File: src/rtl/memory_pkg.sv
// Shared types and helpers for the SRAM controller slice.
package memory_pkg;

  typedef enum logic [1:0] {
    INIT,
    IDLE,
    RD_WAIT,
    RESP
  } state_t;

  localparam int unsigned MAX_RD_LATENCY = 4;

  // Even parity: the stored bit makes the total count of ones in lane+bit even.
  function automatic logic byte_parity(input logic [7:0] b);
    return ^b;
  endfunction

endpackage

File: src/rtl/memory_array.sv
// Byte-lane write-enabled storage with a registered read port.
// Optional per-lane parity columns when MEM_PARITY_EN is defined.
module memory_array
  import memory_pkg::*;
#(
  parameter int unsigned DEPTH      = 64,
  parameter int unsigned WIDTH      = 16,
  parameter int unsigned ADDR_WIDTH = $clog2(DEPTH),
  parameter int unsigned NB         = WIDTH / 8
) (
  input  logic                  clk,
  input  logic                  rst,
  input  logic                  we,
  input  logic                  re,
  input  logic [ADDR_WIDTH-1:0] addr,
  input  logic [WIDTH-1:0]      wdata,
  input  logic [NB-1:0]         wstrb,
  output logic [WIDTH-1:0]      rdata,
  output logic                  perr
);

  logic [WIDTH-1:0] mem [DEPTH];

  // Update only the lanes whose strobe is set.
  always_ff @(posedge clk) begin
    if (we) begin
      for (int unsigned k = 0; k < NB; k++) begin
        if (wstrb[k]) mem[addr][8*k +: 8] <= wdata[8*k +: 8];
      end
    end
  end

  // Registered read; holds its value until the next read.
  always_ff @(posedge clk or negedge rst) begin
    if (!rst)    rdata <= '0;
    else if (re) rdata <= mem[addr];
  end

`ifdef MEM_PARITY_EN
  logic [NB-1:0] par [DEPTH];
  logic [NB-1:0] rd_mismatch;

  // Parity bit for each lane is written together with its lane.
  always_ff @(posedge clk) begin
    if (we) begin
      for (int unsigned k = 0; k < NB; k++) begin
        if (wstrb[k]) par[addr][k] <= byte_parity(wdata[8*k +: 8]);
      end
    end
  end

  // Per-lane comparison of stored parity against the stored data.
  always_comb begin
    rd_mismatch = '0;
    for (int unsigned k = 0; k < NB; k++) begin
      rd_mismatch[k] = par[addr][k] ^ byte_parity(mem[addr][8*k +: 8]);
    end
  end

  // Parity error is registered alongside the read data.
  always_ff @(posedge clk or negedge rst) begin
    if (!rst)    perr <= 1'b0;
    else if (re) perr <= |rd_mismatch;
  end
`else
  assign perr = 1'b0;
`endif

endmodule

File: src/rtl/memory_ctrl.sv
// Single-port SRAM controller: valid/ready requests, rvalid/rready responses,
// zero-fill init sweep, range check and configurable read latency.
// Define MEM_PARITY_EN to enable per-lane parity checking on reads.
module memory_ctrl
  import memory_pkg::*;
#(
  parameter int unsigned DEPTH      = 64,
  parameter int unsigned WIDTH      = 16,
  parameter int unsigned RD_LATENCY = 1,
  parameter int unsigned ADDR_WIDTH = $clog2(DEPTH),
  parameter int unsigned NB         = WIDTH / 8
) (
  input  logic                  clk,
  input  logic                  rst,
  input  logic [ADDR_WIDTH-1:0] addr,
  input  logic                  wr_rd,
  input  logic [WIDTH-1:0]      wdata,
  input  logic [NB-1:0]         wstrb,
  input  logic                  valid,
  output logic                  ready,
  output logic [WIDTH-1:0]      rdata,
  output logic                  rvalid,
  input  logic                  rready,
  output logic                  err
);

  localparam int unsigned           LAT_W    = $clog2(MAX_RD_LATENCY);
  localparam logic [LAT_W-1:0]      LAT_LOAD = LAT_W'(RD_LATENCY - 1);
  localparam logic [ADDR_WIDTH-1:0] LAST     = ADDR_WIDTH'(DEPTH - 1);

  state_t                  state;
  logic [ADDR_WIDTH-1:0]   sweep;
  logic [LAT_W-1:0]        lat_cnt;
  logic                    in_range;
  logic                    accept;
  logic                    arr_we;
  logic                    arr_re;
  logic [ADDR_WIDTH-1:0]   arr_addr;
  logic [WIDTH-1:0]        arr_wdata;
  logic [NB-1:0]           arr_wstrb;
  logic [WIDTH-1:0]        arr_rdata;
  logic                    arr_perr;

  // Range check and request acceptance.
  always_comb begin
    in_range = 32'(addr) < DEPTH;
    accept   = (state == IDLE) && valid && ready;
  end

  // Array port steering: the init sweep owns the port, otherwise accepted in-range requests.
  always_comb begin
    arr_we    = 1'b0;
    arr_re    = 1'b0;
    arr_addr  = addr;
    arr_wdata = wdata;
    arr_wstrb = wstrb;
    if (state == INIT) begin
      arr_we    = 1'b1;
      arr_addr  = sweep;
      arr_wdata = '0;
      arr_wstrb = '1;
    end else if (accept && in_range) begin
      arr_we = wr_rd;
      arr_re = !wr_rd;
    end
  end

  memory_array #(
    .DEPTH      (DEPTH),
    .WIDTH      (WIDTH),
    .ADDR_WIDTH (ADDR_WIDTH),
    .NB         (NB)
  ) u_array (
    .clk   (clk),
    .rst   (rst),
    .we    (arr_we),
    .re    (arr_re),
    .addr  (arr_addr),
    .wdata (arr_wdata),
    .wstrb (arr_wstrb),
    .rdata (arr_rdata),
    .perr  (arr_perr)
  );

  // Controller FSM with registered handshake and response outputs.
  always_ff @(posedge clk or negedge rst) begin
    if (!rst) begin
      state   <= INIT;
      sweep   <= '0;
      lat_cnt <= '0;
      ready   <= 1'b0;
      rvalid  <= 1'b0;
      rdata   <= '0;
      err     <= 1'b0;
    end else begin
      case (state)
        INIT: begin
          sweep <= sweep + 1'b1;
          if (sweep == LAST) begin
            state <= IDLE;
            ready <= 1'b1;
          end
        end
        IDLE: begin
          if (accept) begin
            ready <= 1'b0;
            if (!in_range || wr_rd) begin
              state  <= RESP;
              rvalid <= 1'b1;
              err    <= !in_range;
              rdata  <= '0;
            end else begin
              state   <= RD_WAIT;
              lat_cnt <= LAT_LOAD;
            end
          end
        end
        RD_WAIT: begin
          if (lat_cnt == '0) begin
            state  <= RESP;
            rvalid <= 1'b1;
            rdata  <= arr_rdata;
            err    <= arr_perr;
          end else begin
            lat_cnt <= lat_cnt - 1'b1;
          end
        end
        RESP: begin
          if (rready) begin
            state  <= IDLE;
            rvalid <= 1'b0;
            err    <= 1'b0;
            rdata  <= '0;
            ready  <= 1'b1;
          end
        end
        default: begin
          state <= INIT;
          sweep <= '0;
          ready <= 1'b0;
        end
      endcase
    end
  end

endmodule

File: config.mk
export PLATFORM = asap7
export DESIGN_NAME = memory_ctrl
export DESIGN_NICKNAME = d
export VERILOG_FILES = /design/src/rtl/memory_pkg.sv /design/src/rtl/memory_array.sv /design/src/rtl/memory_ctrl.sv
export SDC_FILE = /design/constraint.sdc
export NUM_CORES = 1
export LEC_CHECK = 0
export BUFFER_PORTS_ARGS = -buffer_cell BUFx2_ASAP7_75t_R
export CAP_MARGIN = 20
export CORE_MARGIN = 1
export CORE_UTILIZATION = 55
export CORNER = BC
export CTS_CLUSTER_DIAMETER = 40
export DETAILED_ROUTE_END_ITERATION = 10
export GPL_TIMING_DRIVEN = 0
export HOLD_SLACK_MARGIN = 2.0
export PLACE_DENSITY = 0.82
export REMOVE_ABC_BUFFERS = 1
export SYNTH_ARGS = -nofsm -noshare
export SYNTH_HDL_FRONTEND = slang
export SYNTH_SLANG_ARGS = --single-unit
File: constraint.sdc
# times in ps, capacitances in fF
create_clock -name clk -period 460 [get_ports clk]
set_input_delay 138 -clock clk [delete_from_list [all_inputs] [get_ports clk]]
set_output_delay 138 -clock clk [all_outputs]
set_load 3 [all_outputs]
# After elaboration in Yosys (flattened, before gate mapping)
# Memory sizes are Yosys's and may differ from the RTL's. A register that Yosys moved wholly into a read port is not among the register bits.
# Cells that the tools add are included.
[op_classes] add_sub_neg=2 n_eq_ne=11 mux=41 reduce_logical=13
[op_table] operator="$mux W16" count=5
[op_table] operator="$pmux W16 S3" count=1
[op_table] operator="$mux W1" count=21
[op_table] operator="$mux W2" count=8
[op_table] operator="$ne A2 B2 Y1 const B" count=6
[op_table] operator="$reduce_and A4 Y1" count=3
[op_table] operator="$pmux W1 S3" count=3
[op_table] operator="$pmux W2 S4" count=1
[op_table] operator="$add A6 B1 Y6 const B" count=1
[op_table] operator="$eq A6 B6 Y1 const B" count=1
[op_table] operator="$mux W6" count=1
[op_table] operator="$reduce_bool A3 Y1" count=2
[op_table] operator="$reduce_and A5 Y1" count=1
[op_table] operator="$eq A2 B2 Y1 const B" count=2
[op_table] operator="$logic_not A2 Y1" count=2
[op_table] operator="$pmux W2 S2" count=1
[op_table] operator="$eq A2 B1 Y1 const B" count=1
[op_table] operator="$logic_and A1 B1 Y1" count=2
[op_table] operator="$logic_not A1 Y1" count=2
[op_table] operator="$ne A2 B1 Y1 const B" count=1
[op_table] operator="$reduce_bool A2 Y1" count=1
[op_table] operator="$sub A2 B1 Y2 const B" count=1
[word_totals] ff_bits=29 mem_bits_rw=1024 inputBits=29 out_inout_bits=19 elab_cells=75 memories=1
[mem_list] name="u_array.mem" depth=64 width=16 rd=1 rd_ports_with_merged_regs=1 write_ports=1 line="memory_array.sv:22" source="logic [WIDTH-1:0] mem [DEPTH];"

# Depth between registers and ports, before layout
# Gate-level depths: netlist of run 1.
[depth] ltp_word=7 ltp_mapped=11 ltp_nobuf=7

# By module
# From an unflattened synthesis of run 1, not the netlist that was laid out.
[hier_totals] cells_unflattened=5254 area_unflattened_um2=712.904
[modules_own_cells] mod="memory_array" instances=1 cells_each=5086 area_per_inst_um2=689.226 seq_area_each_um2=304.664
[modules_own_cells] mod="memory_ctrl" instances=1 cells_each=168 area_per_inst_um2=23.678 seq_area_each_um2=10.993

# Least setup slack after synthesis of run 1
# Ideal clock, no wire load.
[synth_path] path_kind="input -> register" start="input port addr[0]" end="memory u_array.mem[55][13]" setup_ps=15.1 arrival_time_ps=331.9 required_ps=444.9 path_slack_ps=113.1 stages=10 n_path_buf=4 path_cell_list="BUFx2 > INVx1 > OR4x1 > BUFx3 > NAND2x2 > BUFx4f > NAND2x2 > BUFx3 > NAND2x1 > OA21x2"
[synth_via] elab_chain_len=1
[synth_rtl] element="start: declaration" line="memory_ctrl.sv:15" source="input logic [ADDR_WIDTH-1:0] addr,"
[synth_rtl] element="$mux W6" line="memory_ctrl.sv:57" source="if (state == INIT) begin"
[synth_rtl] element="end: declaration" line="memory_array.sv:22"
# Every way passes these cells.

# Worst setup path in the final report of run 1
[layout_path] start="register state[0]" end="register u_array.rdata[14] (read register of u_array.mem)"
[layout_via] elab_chain_len=5 word_cells_on_any_way=7 cone_classes="1 x eq/ne; 3 x mux; 3 x reduce/logical"
[layout_rtl] element="start: declaration" line="memory_ctrl.sv:31" source="state_t state;"
[layout_rtl] element="start signal: assignment" line="memory_ctrl.sv:88" source="state <= INIT;"
[layout_rtl] element="start signal: assignment" line="memory_ctrl.sv:100" source="state <= IDLE;"
[layout_rtl] element="start signal: assignment" line="memory_ctrl.sv:108" source="state <= RESP;"
[layout_rtl] element="$eq A2 B1 Y1" line="memory_ctrl.sv:47" source="accept = (state == IDLE) && valid && ready;"
[layout_rtl] element="$logic_and A1 B1 Y1 (2 in a row)" line="memory_ctrl.sv:47"
[layout_rtl] element="$mux W1" line="memory_ctrl.sv:62" source="end else if (accept && in_range) begin"
[layout_rtl] element="$mux W1" line="memory_ctrl.sv:57"
[layout_rtl] element="end: declaration" line="memory_array.sv:18" source="output logic [WIDTH-1:0] rdata,"
# Parallel ways exist; a longest one is shown, timed or not.
# A chain may end at the register's enable or synchronous reset.

==> impl_metrics.toml, run 1 <==
[synth]
synth.avg_cell_area_um2 = 0.1400
ys_seq_area_share_pct = 43.08
yosys.area_share.simple_pct = 21.59
synth_area_um2 = 731.8
syn_inst = 5226
synthAdderAreaFrac_pct = 0
yosysUniqueCellTypes = 51
synth_comb_area_leader = "compound AO/OA/AOI/OAI gates"
yosys_warnings = 1
async_reset_ff_share_pct = 4.120
ys.flop_type = "DFFHQNx1"
ys_seq_elements = 1068
synth_xor_area_share_pct = 0.1534
synth-compound-area-share_pct = 28.86

[power_and_ir_drop]
sw_frac_of_total_pct = 30.72
comb_power_share_pct = 32.9
p_int_w = 0.009023
peakVddDrop_mv = 5.905
seq_power_share_pct = 47.0
p_switching_w = 0.004001
p_per_area_nw_per_um2 = 17560
leakagePower_nw = 498.2
pwr-share-clk_pct = 20.0

[clocking]
htreeDepth = 2
clkSlewWorstSetupHoldPaths_ps = 17
cts_buffers = 52
cts.sinks = 1068
cts-root-buf = "BUFx8"
clk_path_buf_depth = 3
cts_hold_buf = 0
cts_tree = "built"
clk_latency_ps = 85

[floorplanning]
core-area_um2 = 1319
die_y_um = 38.48
row_count = 134
initial_core_util_pct = 55.49
die_width_um = 38.48
dieArea_um2 = 1480
io_pins = 48

[layout]
drive_gt1_share_pct = 31.56
stdcell_count = 5330
n_fill_cell = 6082
nNetsFinal = 4983
final_core_util_pct = 56.24
antenna_cells = 0
syn_to_final_growth_pct = 1.339

[min_path]
min_path_type = "flip-flop to flip-flop"

[grt]
grt_max_degree = 124
grt_pass1_vias = 42630
gr-total-overflow = 0
grt_pass1_wl_um = 25690
gr-usage-all-layers_pct = 13.85

[timing]
rsz0062_at_grt = "no"
setup_viol = 0
tightest_slew_ps = 295.7
whs_ps = 38.52
finalWorstSetupSlack_ps = 8.355
slew_violations = 0
final_min_period_over_clock_period_pct = 98.18
clock_skew_ps = 9.522
fmax_ghz = 2.214
slew_headroom_pct = 7.580
hold_viol = 0
layout_min_cycle_time_ps = 451.6

[worst_setup_path]
arrival_ps = 521
critPathLaunchType = "flip-flop"
required_ps = 529
crit_type = "flip-flop to flip-flop"
path_max_fanout = 50
crit_path_end_kind = "flip-flop"

[drt]
drt-total-wl_um = 17790
viasPerCell = 9.386
num_vias = 50030
drtIter0Drc = 1421
ant_nets = 0
drc_errors = 0
drt_first_pass_iters = 7
wl_per_cell_um = 3.337

[place]
hpwlAfterDp_um = 10250
dp.cells = 5191
pre_cts_ws_ps = -111.8
io_buffer_count = 46
place_congestion = 0.5865

[job]
max-cap-violations = 0

[run_status]
status = "finished clean"
cells by family after synthesis:
| family | count (synthesis) |
|---|---|
| DFF | 1068 |
| AOI/OAI and AO/OA | 1896 |
| xor gates and xnor gates | 7 |
| buffers and inverters | 548 |
| other | 2 |
| and+or+nand+nor | 1705 |
repair_timing:
action,in CTS,in global routing
setup buffers,29,11
gates cloned,3,2
gates resized for setup,3,5
pin swaps,6,2
setup endpoints to repair,816,91
final timing paths:
check	startpoint	endpoint	slack (ps)	cells after the start
max in group asynchronous	rst	lat_cnt[1]$_DFFE_PN0P_	312	1
min in group asynchronous	rst	rdata[4]$_DFFE_PN0P_	64	1
max reg2reg	state[0]$_DFFE_PN0P_	u_array.rdata[14]$_DFFE_PN0P_	8	7
max	state[0]$_DFFE_PN0P_	u_array.rdata[14]$_DFFE_PN0P_	8	7
min reg2reg	rdata[15]$_DFFE_PN0P_	rdata[15]$_DFFE_PN0P_	39	1
min	rdata[15]$_DFFE_PN0P_	rdata[15]$_DFFE_PN0P_	39	1
cell usage after synthesis (14+ instances only):
cell type / number / area share (%)
AOI21x1: 26 / 0.41
AND4x1: 98 / 1.4
BUFx2: 297 / 3.0
OR4x1: 18 / 0.25
AO21x1: 609 / 7.3
DFFASRHQNx1: 44 / 2.3
AND2x4: 14 / 0.28
OA22x2: 116 / 2.3
NAND2x2: 91 / 1.8
AO221x1: 38 / 0.76
INVx1: 43 / 0.26
OA33x2: 35 / 0.70
AND2x2: 30 / 0.36
AND3x1: 205 / 2.5
OR2x2: 73 / 0.87
AOI211x1: 53 / 1.3
OAI21x1: 26 / 0.41
BUFx6f: 52 / 1.0
AO31x2: 68 / 2.2
AOI22x1: 14 / 0.28
OA211x2: 24 / 0.38
NOR2x1: 266 / 3.2
NAND2x1: 796 / 9.5
BUFx3: 133 / 1.6
DFFHQNx1: 1024 / 41
OR3x1: 75 / 0.90
OA21x2: 834 / 12
layout make-up:
type,instances,area [um2],area share [%]
inverter,46,2.056,0.2772
tap,336,9.798,1.321
clock inverter,12,1.210,0.1632
multi-input combinational,3613,371.4,50.07
timing repair buffer,128,17.99,2.426
clock buffer,82,21.97,2.963
sequential,1068,315.3,42.51
tie,45,1.968,0.2654
power by group through the flow:
stage                     sequential [W]  combinational, W  clock, W
after global routing             0.00617           0.00441   0.00268
after global placement           0.00626           0.00413         0
after CTS                        0.00613           0.00421   0.00259
final                            0.00612           0.00429   0.00261
after floorplan                  0.00619           0.00354         0
after detailed placement         0.00627           0.00413         0
worst max-delay path, cell delays in order, from the launching register on:
cell	delay, ps
DFFASRHQNx1	62
AND2x4	34
OR4x2	74
AND2x2	86
OA22x2	34
AND4x1	16
OAI22x1	15
OA31x2	29
registers in the layout, summed over array words and instances, names as in the netlist:
name and flops:
lat_cnt 2, u_array.mem 1024, u_array.rdata 16, state 2, ready 1, sweep 6
rdata 16, rvalid 1
per-stage QoR:
stage	instance area (um2)	power, W	setup TNS [ps]
floorplan	689.6	0.009728	-67792
global placement	702.8	0.01039	-196693
detailed placement	713.4	0.01041	-56353
CTS	740.1	0.01294	0
global route	741.6	0.01327	0
finish	741.6	0.01302	0
layout by cell type (no fill, tap or decap), types with 16 or more instances in the layout:
cell type / count
AND2x4: 16
AOI21x1: 26
AND3x1: 203
AOI211x1: 53
BUFx16f: 65
OA211x2: 24
OR3x1: 75
TIEHIx1: 44
AO21x1: 609
AND4x1: 98
BUFx6f: 19
INVx1: 43
OR2x2: 73
NAND2x1: 793
OA33x2: 35
DFFASRHQNx1: 44
AND2x2: 28
BUFx2: 51
AO221x1: 38
OAI21x1: 26
OA21x2: 834
DFFHQNx1: 1024
BUFx3: 28
OA22x2: 116
OR4x1: 18
NAND2x2: 97
NOR2x1: 266
AO31x2: 68
metal layers:
layer	global-route usage [%]	wire, um
M5	1.980	387
M7	0.06734	9
M3	27.82	8453
M6	0.04159	24
M2	33.11	5990
M4	4.652	2922
No activity file was read; power rests on OpenSTA's default activity.
==> run 2: changes to the inputs <==
--- a/config.mk
+++ b/config.mk
@@ -5,13 +5,13 @@
 export SDC_FILE = /design/constraint.sdc
 export NUM_CORES = 1
 export LEC_CHECK = 0
-export BUFFER_PORTS_ARGS = -buffer_cell BUFx2_ASAP7_75t_R
 export CAP_MARGIN = 20
 export CORE_MARGIN = 1
 export CORE_UTILIZATION = 55
 export CORNER = BC
 export CTS_CLUSTER_DIAMETER = 40
 export DETAILED_ROUTE_END_ITERATION = 10
+export DONT_BUFFER_PORTS = 1
 export GPL_TIMING_DRIVEN = 0
 export HOLD_SLACK_MARGIN = 2.0
 export PLACE_DENSITY = 0.82
==> impl_metrics.toml, run 2 (same netlist as run 1, synthesis figures left out) <==
[run_status]
status = "finished clean"

[floorplanning]
initial_core_util_pct = 55.49
core-area_um2 = 1319
die_y_um = 38.48
dieArea_um2 = 1480
io_pins = 48
row_count = 134
die_width_um = 38.48

[power_and_ir_drop]
p_per_area_nw_per_um2 = 17630
peakVddDrop_mv = 6.487
total_power_w = 0.01303
leakagePower_nw = 496.7

[timing]
hold_viol = 0
rsz0062_at_grt = "no"
layout_min_cycle_time_ps = 449.6
slew_violations = 0
clock_skew_ps = 10.02
slew_headroom_pct = 17.45
tightest_slew_ps = 264.2
setup_viol = 0
fmax_ghz = 2.224
final_min_period_over_clock_period_pct = 97.73

[grt]
grt_pass1_wl_um = 25550
gr-usage-all-layers_pct = 13.80
grt_pass1_vias = 42500
grt_max_degree = 124
gr-total-overflow = 0

[layout]
nNetsFinal = 4936
post-route-cell-area_um2 = 739.3
layout_common_cells = "DFFHQNx1 (1024), OA21x2 (834), NAND2x1 (795), AO21x1 (609), NOR2x1 (266)"
syn_to_final_growth_pct = 1.014
drive_gt1_share_pct = 30.83
largest-register = "u_array.mem"
n_fill_cell = 5934
final_common_cell = "DFFHQNx1"
antenna_cells = 0
largest_register_ffs = 1024
largestRegisters = "u_array.mem (1024), rdata (16), u_array.rdata (16)"

[clocking]
clkSlewWorstSetupHoldPaths_ps = 18
clk_path_buf_depth = 3
clk_latency_ps = 86
cts-root-buf = "BUFx8"
cts_tree = "built"
cts.sinks = 1068
cts_buffers = 53
htreeDepth = 2

[worst_setup_path]
path_cells = "BUFx3, NAND2x2, NAND2x2, BUFx16f, AO22x1, BUFx12f, OA22x2, AND4x1, OAI22x1, OA31x2"
arrival_ps = 520
required_ps = 530
crit_type = "flip-flop to flip-flop"
slowest_stage = "AO22x1"
critical_path.top_delay_family = "compound AO/OA/AOI/OAI gates"
path_max_fanout = 42
crit_buf_inv = 3
slowest_delay_ps = 62
crit_path_end_kind = "flip-flop"
cpMostUsedCell = "NAND2x2"
critPathLaunchType = "flip-flop"

[place]
hpwlAfterDp_um = 10230
placed_cell_area_um2 = 710.3
place_congestion = 0.5994
io_buffer_count = 0

[drt]
drt-total-wl_um = 17760
ant_nets = 0
viasPerCell = 9.411
wl_per_cell_um = 3.361
drtIter0Drc = 1154
drc_errors = 0
drt_first_pass_iters = 6
num_vias = 49740

[job]
max-cap-violations = 0

[min_path]
min_path_type = "input port to asynchronous set/reset pin"
==> run 2: cell count changes in the layout (fill, tap and decap cells not counted), moves of 2 or more <==
cell     previous run  this run
BUFx2              51         5
BUFx6f             19        16
NAND2x1           793       795
AND3x1            203       205
BUFx3              28        25
BUFx12f             3         7
INVx5               3         5
INVx3               8         3
BUFx10             11        13
NAND2x2            97        95
AND3x2              6         4
==> run 2: per-layer routing <==
| layer | wire [um] | track usage, % | share of wire (%) | up-vias |
|---|---|---|---|---|
| M1 | - | - | - | 17540 |
| M2 | 5935 | 32.50 | 33 | 27640 |
| M3 | 8410 | 27.76 | 47 | 4212 |
| M4 | 3028 | 5.091 | 17 | 325 |
| M5 | 369 | 2.031 | 2.1 | 24 |
| M6 | 18 | 0.01664 | 0.10 | 0 |
| M7 | 0 | 0 | 0 | - |
==> run 2: worst paths after layout <==
check	start	cells past startpoint	slack (ps)	to
max in group asynchronous	rst	0	373	rdata[15]$_DFFE_PN0P_
worst max register to register	state[0]$_DFFE_PN0P_	10	10	u_array.rdata[13]$_DFFE_PN0P_
worst min register to register	u_array.rdata[15]$_DFFE_PN0P_	1	38	u_array.rdata[15]$_DFFE_PN0P_
worst max-delay path	state[0]$_DFFE_PN0P_	10	10	u_array.rdata[13]$_DFFE_PN0P_
worst min-delay path	rst	0	34	rdata[2]$_DFFE_PN0P_
min in group clk	u_array.rdata[15]$_DFFE_PN0P_	1	38	u_array.rdata[15]$_DFFE_PN0P_
==> run 2: power by group <==
part	leakage (nW)	switching, W	internal, W
registers	136	0.000750	0.00537
logic	338	0.00199	0.00226
clock network	23.0	0.00128	0.00138
total	497	0.00402	0.00902
==> run 2: cell type report <==
class / count / area, um2 / share of cell area, %
clock buffer: 83 / 22.16 / 2.998
clock inverter: 14 / 2.027 / 0.2741
inverter: 46 / 2.056 / 0.2781
multi-input combinational: 3613 / 371.2 / 50.21
sequential: 1068 / 315.3 / 42.65
tap: 336 / 9.798 / 1.325
tie: 45 / 1.968 / 0.2663
timing repair buffer: 80 / 14.76 / 1.996
==> run 2: through the flow <==
step                std cells  TNS (ps)  hold slack [ps]  util [%]  setup slack, ps
floorplan                4767    -67792            36.51         -           -495.0
global placement         5103   -182477            37.69     53.04           -921.9
detailed placement       5145    -49015            38.05     53.86           -112.7
CTS                      5280         0            29.77     56.01            7.388
global route             5285         0            26.87     56.06            15.63
finish                   5285         0            33.98     56.06            10.44
==> run 2: worst reg2reg max path, stage by stage, from the launching register on <==
cell and delay (ps):
DFFASRHQNx1 60, BUFx3 27, NAND2x2 33, NAND2x2 63, BUFx16f 40, AO22x1 81, BUFx12f 29, OA22x2 42
AND4x1 18, OAI22x1 13, OA31x2 28
==> run 2: timing repair <==
item / 4_1_cts / 5_1_grt
resized for setup: 1 / 3
hold buffers: 0 / 0
gates cloned: 3 / 2
endpoints found under the setup margin: 816 / 41
pin swaps: 7 / 1
setup buffers: 35 / 3
